<file path="config.mk">
export PLATFORM = ihp-sg13g2
export DESIGN_NAME = key_press_decoder_flat
export DESIGN_NICKNAME = d
export VERILOG_FILES = /design/src/rtl/key_press_decoder_if.sv /design/src/rtl/key_press_decoder.sv /design/src/flat_wrapper.sv
export SDC_FILE = /design/constraint.sdc
export NUM_CORES = 1
export LEC_CHECK = 0
export BUFFER_PORTS_ARGS = -buffer_cell sg13g2_buf_2
export CAP_MARGIN = 20
export CORE_ASPECT_RATIO = 0.8
export CORE_MARGIN = 20
export CORE_UTILIZATION = 30
export DETAILED_ROUTE_END_ITERATION = 6
export SKIP_CTS_REPAIR_TIMING = 1
export SLEW_MARGIN = 0
export SYNTH_ARGS = -nofsm -noshare
export SYNTH_HDL_FRONTEND = slang
export SYNTH_SLANG_ARGS = --single-unit
</file>
<file path="constraint.sdc">
create_clock -name Clk -period 3.86 [get_ports Clk]
set_input_delay 0.772 -clock Clk [delete_from_list [all_inputs] [get_ports Clk]]
set_output_delay 0.772 -clock Clk [all_outputs]
set_load 0.005 [all_outputs]
</file>
<file path="src/rtl/key_press_decoder_if.sv">
// Event/gesture bundle between one key_filter output pair and its key_press_decoder.
// The master drives the debounced key events; the slave returns gesture pulses and busy.
interface key_press_decoder_if;
  logic key_flag;
  logic key_state;
  logic short_press;
  logic double_press;
  logic long_press;
  logic busy;

  modport master (
    output key_flag,
    output key_state,
    input  short_press,
    input  double_press,
    input  long_press,
    input  busy
  );

  modport slave (
    input  key_flag,
    input  key_state,
    output short_press,
    output double_press,
    output long_press,
    output busy
  );
endinterface

</file>
<file path="src/rtl/key_press_decoder.sv">
// Classifies debounced key gestures into one-cycle short/double/long press pulses.
// One instance per key, fed by key_filter's (key_flag, key_state) pair.
module key_press_decoder #(
  parameter int LONG_CNT = 50_000_000,
  parameter int DCLK_CNT = 15_000_000,
  parameter int CNT_W    = 26
) (
  input  logic                 Clk,
  input  logic                 Rst_n,
  key_press_decoder_if.slave   bus
);

  typedef enum logic [2:0] {
    IDLE,
    PRESSED1,
    WAIT2,
    PRESSED2,
    LHOLD
  } state_t;

  localparam logic [CNT_W-1:0] LONG_LAST = CNT_W'(LONG_CNT - 1);
  localparam logic [CNT_W-1:0] DCLK_LAST = CNT_W'(DCLK_CNT - 1);

  state_t           r_state;
  state_t           w_next;
  logic [CNT_W-1:0] r_cnt;
  logic             r_short;
  logic             r_double;
  logic             r_long;
  logic             w_short;
  logic             w_double;
  logic             w_long;
  logic             w_press;
  logic             w_release;
  logic             w_counting;

  assign w_press    = bus.key_flag & ~bus.key_state;
  assign w_release  = bus.key_flag &  bus.key_state;
  assign w_counting = (r_state == PRESSED1) || (r_state == WAIT2) || (r_state == PRESSED2);

  always_ff @(posedge Clk or negedge Rst_n) begin
    if (!Rst_n) begin
      r_state  <= IDLE;
      r_cnt    <= '0;
      r_short  <= 1'b0;
      r_double <= 1'b0;
      r_long   <= 1'b0;
    end else begin
      r_state  <= w_next;
      r_short  <= w_short;
      r_double <= w_double;
      r_long   <= w_long;
      if (w_next != r_state)
        r_cnt <= '0;
      else if (w_counting && (r_cnt != {CNT_W{1'b1}}))
        r_cnt <= r_cnt + 1'b1;
    end
  end

  // Events are tested before counter expiry so an edge on the last cycle still wins.
  always_comb begin
    w_next   = r_state;
    w_short  = 1'b0;
    w_double = 1'b0;
    w_long   = 1'b0;
    case (r_state)
      IDLE: begin
        if (w_press)
          w_next = PRESSED1;
      end
      PRESSED1: begin
        if (w_release) begin
          w_next = WAIT2;
        end else if (r_cnt == LONG_LAST) begin
          w_next = LHOLD;
          w_long = 1'b1;
        end
      end
      WAIT2: begin
        if (w_press) begin
          w_next = PRESSED2;
        end else if (r_cnt == DCLK_LAST) begin
          w_next  = IDLE;
          w_short = 1'b1;
        end
      end
      PRESSED2: begin
        if (w_release) begin
          w_next   = IDLE;
          w_double = 1'b1;
        end else if (r_cnt == LONG_LAST) begin
          w_next = LHOLD;
          w_long = 1'b1;
        end
      end
      LHOLD: begin
        if (w_release)
          w_next = IDLE;
      end
      default: begin
        w_next = IDLE;
      end
    endcase
  end

  assign bus.short_press  = r_short;
  assign bus.double_press = r_double;
  assign bus.long_press   = r_long;
  assign bus.busy         = (r_state != IDLE);

endmodule

</file>
<file path="src/flat_wrapper.sv">
// flat-port wrapper written by rule: the top's interface ports become plain ports
module key_press_decoder_flat 
#(
  parameter int LONG_CNT = 50_000_000,
  parameter int DCLK_CNT = 15_000_000,
  parameter int CNT_W    = 26
)
  (Clk, Rst_n, bus_key_flag, bus_key_state, bus_short_press, bus_double_press, bus_long_press, bus_busy);
  key_press_decoder_if bus_i ();
  input  logic Clk;
  input  logic Rst_n;
  input wire logic [$bits(bus_i.key_flag)-1:0] bus_key_flag;
  input wire logic [$bits(bus_i.key_state)-1:0] bus_key_state;
  output wire logic [$bits(bus_i.short_press)-1:0] bus_short_press;
  output wire logic [$bits(bus_i.double_press)-1:0] bus_double_press;
  output wire logic [$bits(bus_i.long_press)-1:0] bus_long_press;
  output wire logic [$bits(bus_i.busy)-1:0] bus_busy;
  assign bus_i.key_flag = bus_key_flag;
  assign bus_i.key_state = bus_key_state;
  assign bus_short_press = bus_i.short_press;
  assign bus_double_press = bus_i.double_press;
  assign bus_long_press = bus_i.long_press;
  assign bus_busy = bus_i.busy;
  key_press_decoder #(.LONG_CNT(LONG_CNT), .DCLK_CNT(DCLK_CNT), .CNT_W(CNT_W)) u_core (.Clk(Clk), .Rst_n(Rst_n), .bus(bus_i));
endmodule
</file>
==> flow_summary_export.csv, run 1 <==
group,metric,value,unit
run_status,status,"complete, no violations",
critical_path,reg2reg_from,"u_core.r_cnt[0]",
finish,layoutNonFillerInstCount,240,
synthesis,ys_ff_latch,32,
cts,cts_root_buffer,"buf_4",
synthesis,yosysTopAreaCell,"dfrbpq_1",
critical_path,end_kind,"flop",
synthesis,ys_seq_area_share,43.6,%
timing,fmax,0.453,GHz
timing,fin_crit,2.21,ns
job,cap_violations,0,
finish,final_nets,246,
critical_path,arrival,2.31,ns
critical_path,crit_end,"u_core.r_cnt[7]",
finish,diodes,0,
critical_path,crit_required,3.96,ns
finish,drive_gt1_share,7.08,%
hold_path,min_path_cells,2,
global_route,grt_pass1_vias,1754,
synthesis,synthTopCellsByArea,"dfrbpq_1 44%, a221oi_1 4.8%, nor3_1 4.8%, xnor2_1 4.0%, nor4_1 3.9%",
critical_path,r2r_slack,1.65,ns
route,drt_pass1_iterations,4,
global_route,grt_max_degree,9,
floorplan,coreArea,11500,µm²
synthesis,syn_avg_cell_area,15.9,µm²
finish,area_growth,2.98,%
route,wl_per_cell,26.7,µm
floorplan,rows,25,
floorplan,die_h,138,µm
timing,grt_setup_unrepaired,"no",
power_and_ir_drop,switchingPower,129,µW
power_and_ir_drop,power.share.switching,18.2,%
route,drc,0,
placement,port_buffers,7,
synthesis,yosys_warnings,1,
route,vias,1775,
timing,hold_violations,0,
floorplan,n_tap_cell,0,
power_and_ir_drop,total_power,706,µW
global_route,grt_pass1_wl,10400,µm
synthesis,synth_top_area_share,43.6,%
power_and_ir_drop,p_per_area,191,nW/µm²
critical_path,regToRegEndpoint,"u_core.r_cnt[7]",
route,routed_wl,6410,µm
placement,gp_congestion,0.460,
route,metal2_length,2970,µm
timing,fin_worst_skew,0.00850,ns
critical_path,worstSetupStartpointType,"flop",
floorplan,die_w,162,µm
critical_path,cp_max_fo,8,
global_route,grt_overflow,0,
route,wl_metal3,3180,µm
finish,final_area,3700,µm²
cts,cts_buffers,9,
power_and_ir_drop,power_frac_seq,68.6,%
timing,setup_tns,0,ns
cts,clock_path_buffers,2,
timing,fanout_violations,0,
floorplan,die_area,22400,µm²
route,metal4_length,192,µm
synthesis,synthesis.area,3590,µm²
synthesis,synth_cell_types,29,
floorplan,initial_utilization,31.2,%
global_route,antenna_found_initial,0,
cts,h-tree-depth,3,
power_and_ir_drop,irDropWorstVdd,1.23,mV
hold_path,hold_class,"flop to flop",
power_and_ir_drop,p_leak,496,nW
placement,hpwl,4790,µm
placement,placedCellCount,231,
global_route,grt_use_total,4.04,%
critical_path,path_class,"flop to flop",
timing,relSlewSlack,80.1,%
route,ant_nets,0,
power_and_ir_drop,p_clk_share,23.0,%
timing,period_share,57.1,%
route,drt_iter0_drc,76,
route,viasPerCell,7.40,
cts,tritoncts,"done",
timing,worst_pin_slew,0.499,ns
synthesis,syn_nets,230,
power_and_ir_drop,p_int,577,µW
critical_path,r2r_cells,7,
critical_path,crit_path_start,"u_core.r_cnt[0]",
synthesis,synthCells,226,
power_and_ir_drop,power_frac_comb,8.5,%
timing,setup_viol_count_final,0,
synthesis,synth_flop_cell,"dfrbpq_1",
timing,final_max_slew_viol_count,0,
cts,clk_latency,0.22,ns
cts,clk_pin_slew,0.04,ns
floorplan,io_pins,8,
cts,clock-sinks,32,
placement,dpl_cell_area,3570,µm²
finish,fin_util,32.1,%
==> through the flow <==
stage	worst slack [ns]	hold WS, ns
final	1.65	0.343
after global placement	1.64	0.324
after floorplan	2.13	0.300
after detailed placement	1.58	0.334
after global routing	1.43	0.376
after CTS	1.66	0.345
==> placed cells by master, fill, tap and decap left out, types with 9 or more instances in the layout <==
master,synthesis,final
a221oi_1,12,12
buf_1,6,12
buf_4,0,9
dfrbpq_1,32,32
inv_1,13,13
nand2_1,12,12
nand3_1,14,14
nand4_1,12,12
nor2_1,9,9
nor3_1,19,19
nor4_1,13,13
o21ai_1,15,15
xnor2_1,10,10
==> worst max-delay path, cell delays in order, from the launching register on <==
cell,delay [ns]
dfrbpq_1,0.24
and4_1,0.28
and2_1,0.17
nand4_1,0.35
a221oi_1,0.53
buf_1,0.25
buf_1,0.18
nor3_1,0.07
==> layout make-up <==
| type | instances | area [µm²] |
|---|---|---|
| clock buffer | 9 | 131 |
| fill | 767 | 7820 |
| inverter | 13 | 70.8 |
| multi-input combinational | 167 | 1780 |
| sequential | 32 | 1570 |
| timing repair buffer | 19 | 151 |
==> sequential cells by signal, summed over array words and instances, names as in the netlist <==
signal	count
u_core.bus.double_press	1
u_core.bus.long_press	1
u_core.bus.short_press	1
u_core.r_cnt	26
u_core.r_state	3
==> power groups by stage <==
stage | registers [mW] | logic (mW) | clock network [mW]
after floorplan | 0.485 | 0.0461 | 0
after global placement | 0.489 | 0.0589 | 0
after detailed placement | 0.488 | 0.0598 | 0
after CTS | 0.484 | 0.0597 | 0.168
after global routing | 0.486 | 0.0673 | 0.179
final | 0.484 | 0.0597 | 0.162
==> layer usage <==
layer	up-vias	GRT usage (%)	share of wire, %
Metal1	895	-	-
Metal2	837	8.86	46
Metal3	39	7.44	50
Metal4	4	0	3.0
Metal5	-	0	1.1
==> kinds of logic (layout without fill, tap and decap cells) <==
| kind of cell | count (synthesis) | after routing | share of synthesized area (%) |
|---|---|---|---|
| AND/OR/NAND/NOR | 116 | 116 | 32.4 |
| buffers and inverters | 27 | 41 | 6.81 |
| AO/OA/AOI/OAI | 37 | 37 | 11.3 |
| XOR/XNOR | 12 | 12 | 4.85 |
| multiplexers | 2 | 2 | 1.01 |
| flip-flops | 32 | 32 | 43.6 |
==> synth_stat cells, drive strengths merged, types with 2 or more instances <==
| master | instances |
|---|---|
| nand3b | 3 |
| mux2 | 2 |
| and4 | 6 |
| o21ai | 15 |
| nor4 | 14 |
| or3 | 7 |
| buf | 14 |
| and3 | 5 |
| a21oi | 8 |
| nor2 | 9 |
| and2 | 8 |
| xnor2 | 10 |
| nand2 | 12 |
| nand4 | 12 |
| nor3 | 19 |
| nand3 | 14 |
| a221oi | 12 |
| inv | 13 |
| dfrbpq | 32 |
| xor2 | 2 |
| nor2b | 4 |
==> worst min path at each step <==
stage	start	to
2_1_floorplan	u_core.r_cnt[3]	u_core.r_cnt[3]
3_3_place_gp	u_core.r_cnt[3]	u_core.r_cnt[3]
3_5_place_dp	u_core.r_cnt[5]	u_core.r_cnt[5]
4_1_cts	u_core.r_cnt[5]	u_core.r_cnt[5]
5_1_grt	u_core.r_cnt[22]	u_core.r_cnt[22]
6_report	u_core.r_cnt[3]	u_core.r_cnt[3]
Power figures use the tool's default switching activity.
==> inputs of run 2 (changes only) <==
- clock period: 3.86 -> 2.3 ns (I/O delays scaled with it)
==> flow_summary_export.csv, run 2 (synthesized netlist as in run 1, its figures left out) <==
group,metric,value,unit
run_status,status,"complete, no violations",
cts,h-tree-depth,3,
route,viasPerCell,7.29,
timing,fmax,0.520,GHz
route,drt_pass1_iterations,4,
timing,fin_crit,1.92,ns
timing,fanout_violations,0,
floorplan,initial_utilization,31.2,%
global_route,grt_use_total,4.30,%
global_route,grt_pass1_wl,11000,µm
timing,period_share,83.6,%
critical_path,r2r_slack,0.38,ns
critical_path,slowest_stage,"nand4_1",
critical_path,regToRegEndpoint,"u_core.r_cnt[20]",
timing,worst_pin_slew,0.476,ns
placement,hpwl,4960,µm
hold_path,min_from,"u_core.r_cnt[5]",
critical_path,worstSetupStartpointType,"flop",
route,drt_iter0_drc,117,
global_route,grt_max_degree,9,
finish,drive_gt1_share,8.23,%
route,routed_wl,6570,µm
global_route,antenna_found_initial,0,
cts,cts_buffers,9,
critical_path,crit_required,2.39,ns
finish,final_nets,249,
placement,dp_slack,0.414,ns
floorplan,die_w,162,µm
finish,top_register,"u_core.r_cnt",
critical_path,r2r_cells,8,
floorplan,io_pins,8,
power_and_ir_drop,p_int,970,µW
floorplan,die_h,138,µm
timing,setup_viol_count_final,0,
critical_path,worst-path-buf-inv,3,
route,ant_nets,0,
power_and_ir_drop,power_frac_seq,68.4,%
finish,diodes,0,
timing,fin_worst_skew,0.00672,ns
cts,tritoncts,"done",
timing,final_max_slew_viol_count,0,
power_and_ir_drop,p_per_area,318,nW/µm²
critical_path,cpPeakStageDelay,0.38,ns
placement,gp_congestion,0.462,
hold_path,hold_class,"flop to flop",
cts,clock_path_buffers,2,
critical_path,cpLargestDelayFamily,"simple AND/OR/NAND/NOR gates",
cts,clock-sinks,32,
critical_path,end_kind,"flop",
placement,port_buffers,7,
cts,clk_pin_slew,0.04,ns
route,drc,0,
power_and_ir_drop,p_clk_share,22.8,%
critical_path,path_cells,"or4_1 -> nor4_2 -> nand4_1 -> a221oi_1 -> buf_2 -> buf_2 -> buf_1 -> a221oi_1",
power_and_ir_drop,irDropWorstVdd,5.82,mV
floorplan,rows,25,
global_route,grt_pass1_vias,1803,
critical_path,cp_max_fo,8,
finish,final_cell_mix,"32 x dfrbpq_1, 19 x nor3_1, 15 x o21ai_1",
timing,hold_violations,0,
global_route,grt_overflow,0,
critical_path,arrival,2.01,ns
finish,largest_reg_flops,26,
timing,hold_slack,0.346,ns
finish,top_regs,"u_core.r_cnt (26), u_core.r_state (3)",
power_and_ir_drop,switchingPower,217,µW
route,wl_per_cell,27.0,µm
hold_path,min_path_cells,2,
floorplan,coreArea,11500,µm²
job,cap_violations,0,
timing,finalWorstSetupSlack,0.377,ns
power_and_ir_drop,power_frac_comb,8.7,%
timing,grt_setup_unrepaired,"no",
hold_path,whs_endpoint,"u_core.r_cnt[5]",
timing,relSlewSlack,81.0,%
critical_path,path_class,"flop to flop",
power_and_ir_drop,power.share.switching,18.3,%
critical_path,reg2reg_from,"u_core.r_cnt[9]",
finish,fin_util,32.4,%
power_and_ir_drop,p_leak,496,nW
finish,area_growth,3.74,%
cts,clk_latency,0.23,ns
floorplan,n_tap_cell,0,
floorplan,die_area,22400,µm²
cts,cts_root_buffer,"buf_4",
timing,setup_tns,0,ns
finish,layout_commonest_cell,"dfrbpq_1",
route,vias,1772,
run 2: cell count changes in the layout (fill, tap and decap cells not counted):
| cell | previous run | this run |
|---|---|---|
| buf_2 | 7 | 10 |
run 2: worst max path at each step:
stage | endpoint | start | cells past startpoint
after floorplan | u_core.r_cnt[14] | bus_key_state | 7
after global placement | u_core.r_cnt[20] | u_core.r_cnt[9] | 8
after detailed placement | u_core.r_cnt[19] | u_core.r_cnt[9] | 8
after CTS | u_core.r_cnt[19] | u_core.r_cnt[9] | 8
after global routing | u_core.r_cnt[20] | u_core.r_cnt[9] | 8
final | u_core.r_cnt[20] | u_core.r_cnt[9] | 8
run 2: worst min-delay path, stage by stage, from the launching register on:
cell and delay, ns:
dfrbpq_1 0.20, o21ai_1 0.05, a221oi_1 0.07
run 2: per-stage QoR:
stage          std cells  area, µm²  power, mW
2_1_floorplan        226       3590      0.892
3_3_place_gp         234       3600      0.920
3_5_place_dp         234       3600      0.924
4_1_cts              243       3730       1.19
5_1_grt              243       3730       1.24
6_report             243       3730       1.19
run 2: power groups by stage:
stage	clock network [mW]	registers, mW	logic (mW)
5_1_grt	0.307	0.815	0.121
4_1_cts	0.279	0.812	0.105
3_3_place_gp	0	0.819	0.101
3_5_place_dp	0	0.820	0.104
6_report	0.271	0.813	0.104
2_1_floorplan	0	0.815	0.0773
run 2: cell type report:
class                      instances  area [µm²]
fill                             761        7790
multi-input combinational        167        1780
sequential                        32        1570
timing repair buffer              22         178
clock buffer                       9         131
inverter                          13        70.8
run 2: metal layers:
layer	vias to the layer above	part of all wire [%]	wire length (µm)	track usage [%]
Metal1	900	-	-	-
Metal2	830	48	3130	9.36
Metal3	42	50	3260	7.92
Metal4	0	2.7	179	0.0604
Metal5	-	0	0	0
==> inputs of run 3 (changes only) <==
- clock period: 2.3 -> 1.9 ns (I/O delays scaled with it)
==> flow_summary_export.csv, run 3 (synthesized netlist as in run 1, its figures left out) <==
group,metric,value,unit
global_route,grt_pass1_vias,1849,
floorplan,die_area,22400,µm²
critical_path,path_cells,"or4_1 -> nor4_2 -> nand4_1 -> a221oi_1 -> buf_1 -> buf_2 -> a221oi_1",
critical_path,slowest_stage,"nand4_1",
critical_path,arrival,1.81,ns
route,metal2_length,3080,µm
finish,final_nets,254,
finish,fillCellCount,771,
job,cap_violations,0,
floorplan,initial_utilization,31.2,%
cts,clk_pin_slew,0.04,ns
cts,clock_path_buffers,2,
cts,h-tree-depth,3,
hold_path,hold_class,"flop to flop",
route,drt_pass1_iterations,4,
timing,relSlewSlack,83.9,%
finish,largest_reg_flops,26,
timing,worst_pin_slew,0.403,ns
route,vias,1763,
power_and_ir_drop,p_per_area,382,nW/µm²
critical_path,worst-path-buf-inv,2,
global_route,grt_pass1_wl,11000,µm
timing,fin_crit,1.72,ns
global_route,grt_max_degree,9,
timing,fin_worst_skew,0.00817,ns
finish,diodes,0,
timing,period_share,90.6,%
power_and_ir_drop,irDropWorstVdd,4.35,mV
finish,layout_commonest_cell,"dfrbpq_1",
route,routed_wl,6560,µm
timing,final_max_slew_viol_count,0,
finish,final_cell_mix,"32 x dfrbpq_1, 19 x nor3_1, 18 x buf_1",
route,metal4_length,60,µm
critical_path,cp_max_fo,8,
timing,setup_tns,0,ns
global_route,antenna_found_initial,0,
floorplan,die_w,162,µm
timing,fanout_violations,0,
route,wl_metal3,3430,µm
floorplan,io_pins,8,
placement,port_buffers,7,
finish,top_regs,"u_core.r_cnt (26), u_core.r_state (3)",
cts,cts_root_buffer,"buf_4",
route,wl_per_cell,26.5,µm
route,drc,0,
floorplan,die_h,138,µm
finish,area_growth,4.69,%
run_status,status,"complete, no violations",
cts,tritoncts,"done",
power_and_ir_drop,p_leak,493,nW
cts,clk_latency,0.23,ns
global_route,grt_use_total,4.26,%
critical_path,path_class,"flop to flop",
floorplan,rows,25,
global_route,grt_overflow,0,
critical_path,end_kind,"flop",
floorplan,coreArea,11500,µm²
timing,grt_setup_unrepaired,"no",
critical_path,worstSetupStartpointType,"flop",
cts,cts_buffers,9,
floorplan,n_tap_cell,0,
timing,fmax,0.581,GHz
critical_path,cpLargestDelayFamily,"simple AND/OR/NAND/NOR gates",
critical_path,cpPeakStageDelay,0.28,ns
finish,drive_gt1_share,7.66,%
critical_path,crit_required,1.99,ns
placement,hpwl,4900,µm
timing,setup_viol_count_final,0,
route,ant_nets,0,
cts,clock-sinks,32,
critical_path,path_common_cell,"a221oi_1",
timing,hold_violations,0,
placement,gp_congestion,0.463,
finish,top_register,"u_core.r_cnt",
route,drt_iter0_drc,61,
power_and_ir_drop,total_power,1.44,mW
route,viasPerCell,7.11,
## run 3: worst min-delay path: stages (launching register included)
cell and delay (ns):
dfrbpq_1 0.20, xnor2_1 0.08, nor3_1 0.03
## run 3: layer usage
metal / vias to the layer above / share of wire, % / global-route usage, %
Metal2: 838 / 47 / 9.52
Metal4: 0 / 0.91 / 0
Metal3: 15 / 52 / 7.71
Metal1: 910 / - / -
Metal5: - / 0 / 0
## run 3: layout make-up
| cell class | instances | area [µm²] | area share (%) |
|---|---|---|---|
| Clock buffer | 9 | 131 | 3.47 |
| Inverter | 13 | 70.8 | 1.88 |
| Multi-Input combinational cell | 167 | 1780 | 47.3 |
| Sequential cell | 32 | 1570 | 41.7 |
| Timing Repair Buffer | 27 | 212 | 5.64 |
## run 3: path summary, 6_finish.rpt
path,start,end,slack (ns),cells after the start
min in group asynchronous,Rst_n,u_core.r_cnt[8],0.39,1
worst max register to register,u_core.r_cnt[9],u_core.r_cnt[8],0.18,7
worst min-delay path,u_core.r_cnt[18],u_core.r_cnt[18],0.34,2
max in group asynchronous,Rst_n,u_core.bus.long_press,1.06,3
worst min register to register,u_core.r_cnt[18],u_core.r_cnt[18],0.34,2
worst max-delay path,u_core.r_cnt[9],u_core.r_cnt[8],0.18,7
## run 3: metrics by stage
step / util, % / area, µm² / hold slack [ns] / cells / worst slack [ns]
2_1_floorplan: - / 3590 / 0.300 / 226 / 0.565
3_3_place_gp: 31.5 / 3630 / 0.327 / 239 / 0.256
3_5_place_dp: 31.5 / 3630 / 0.336 / 239 / 0.215
4_1_cts: 32.7 / 3760 / 0.349 / 248 / 0.207
5_1_grt: 32.7 / 3760 / 0.366 / 248 / 0.0654
6_report: 32.7 / 3760 / 0.341 / 248 / 0.179
## run 3: report_power, final
part / switching [mW] / internal [mW]
sequential: 0.0279 / 0.954
clock: 0.156 / 0.173
combinational: 0.0791 / 0.0472
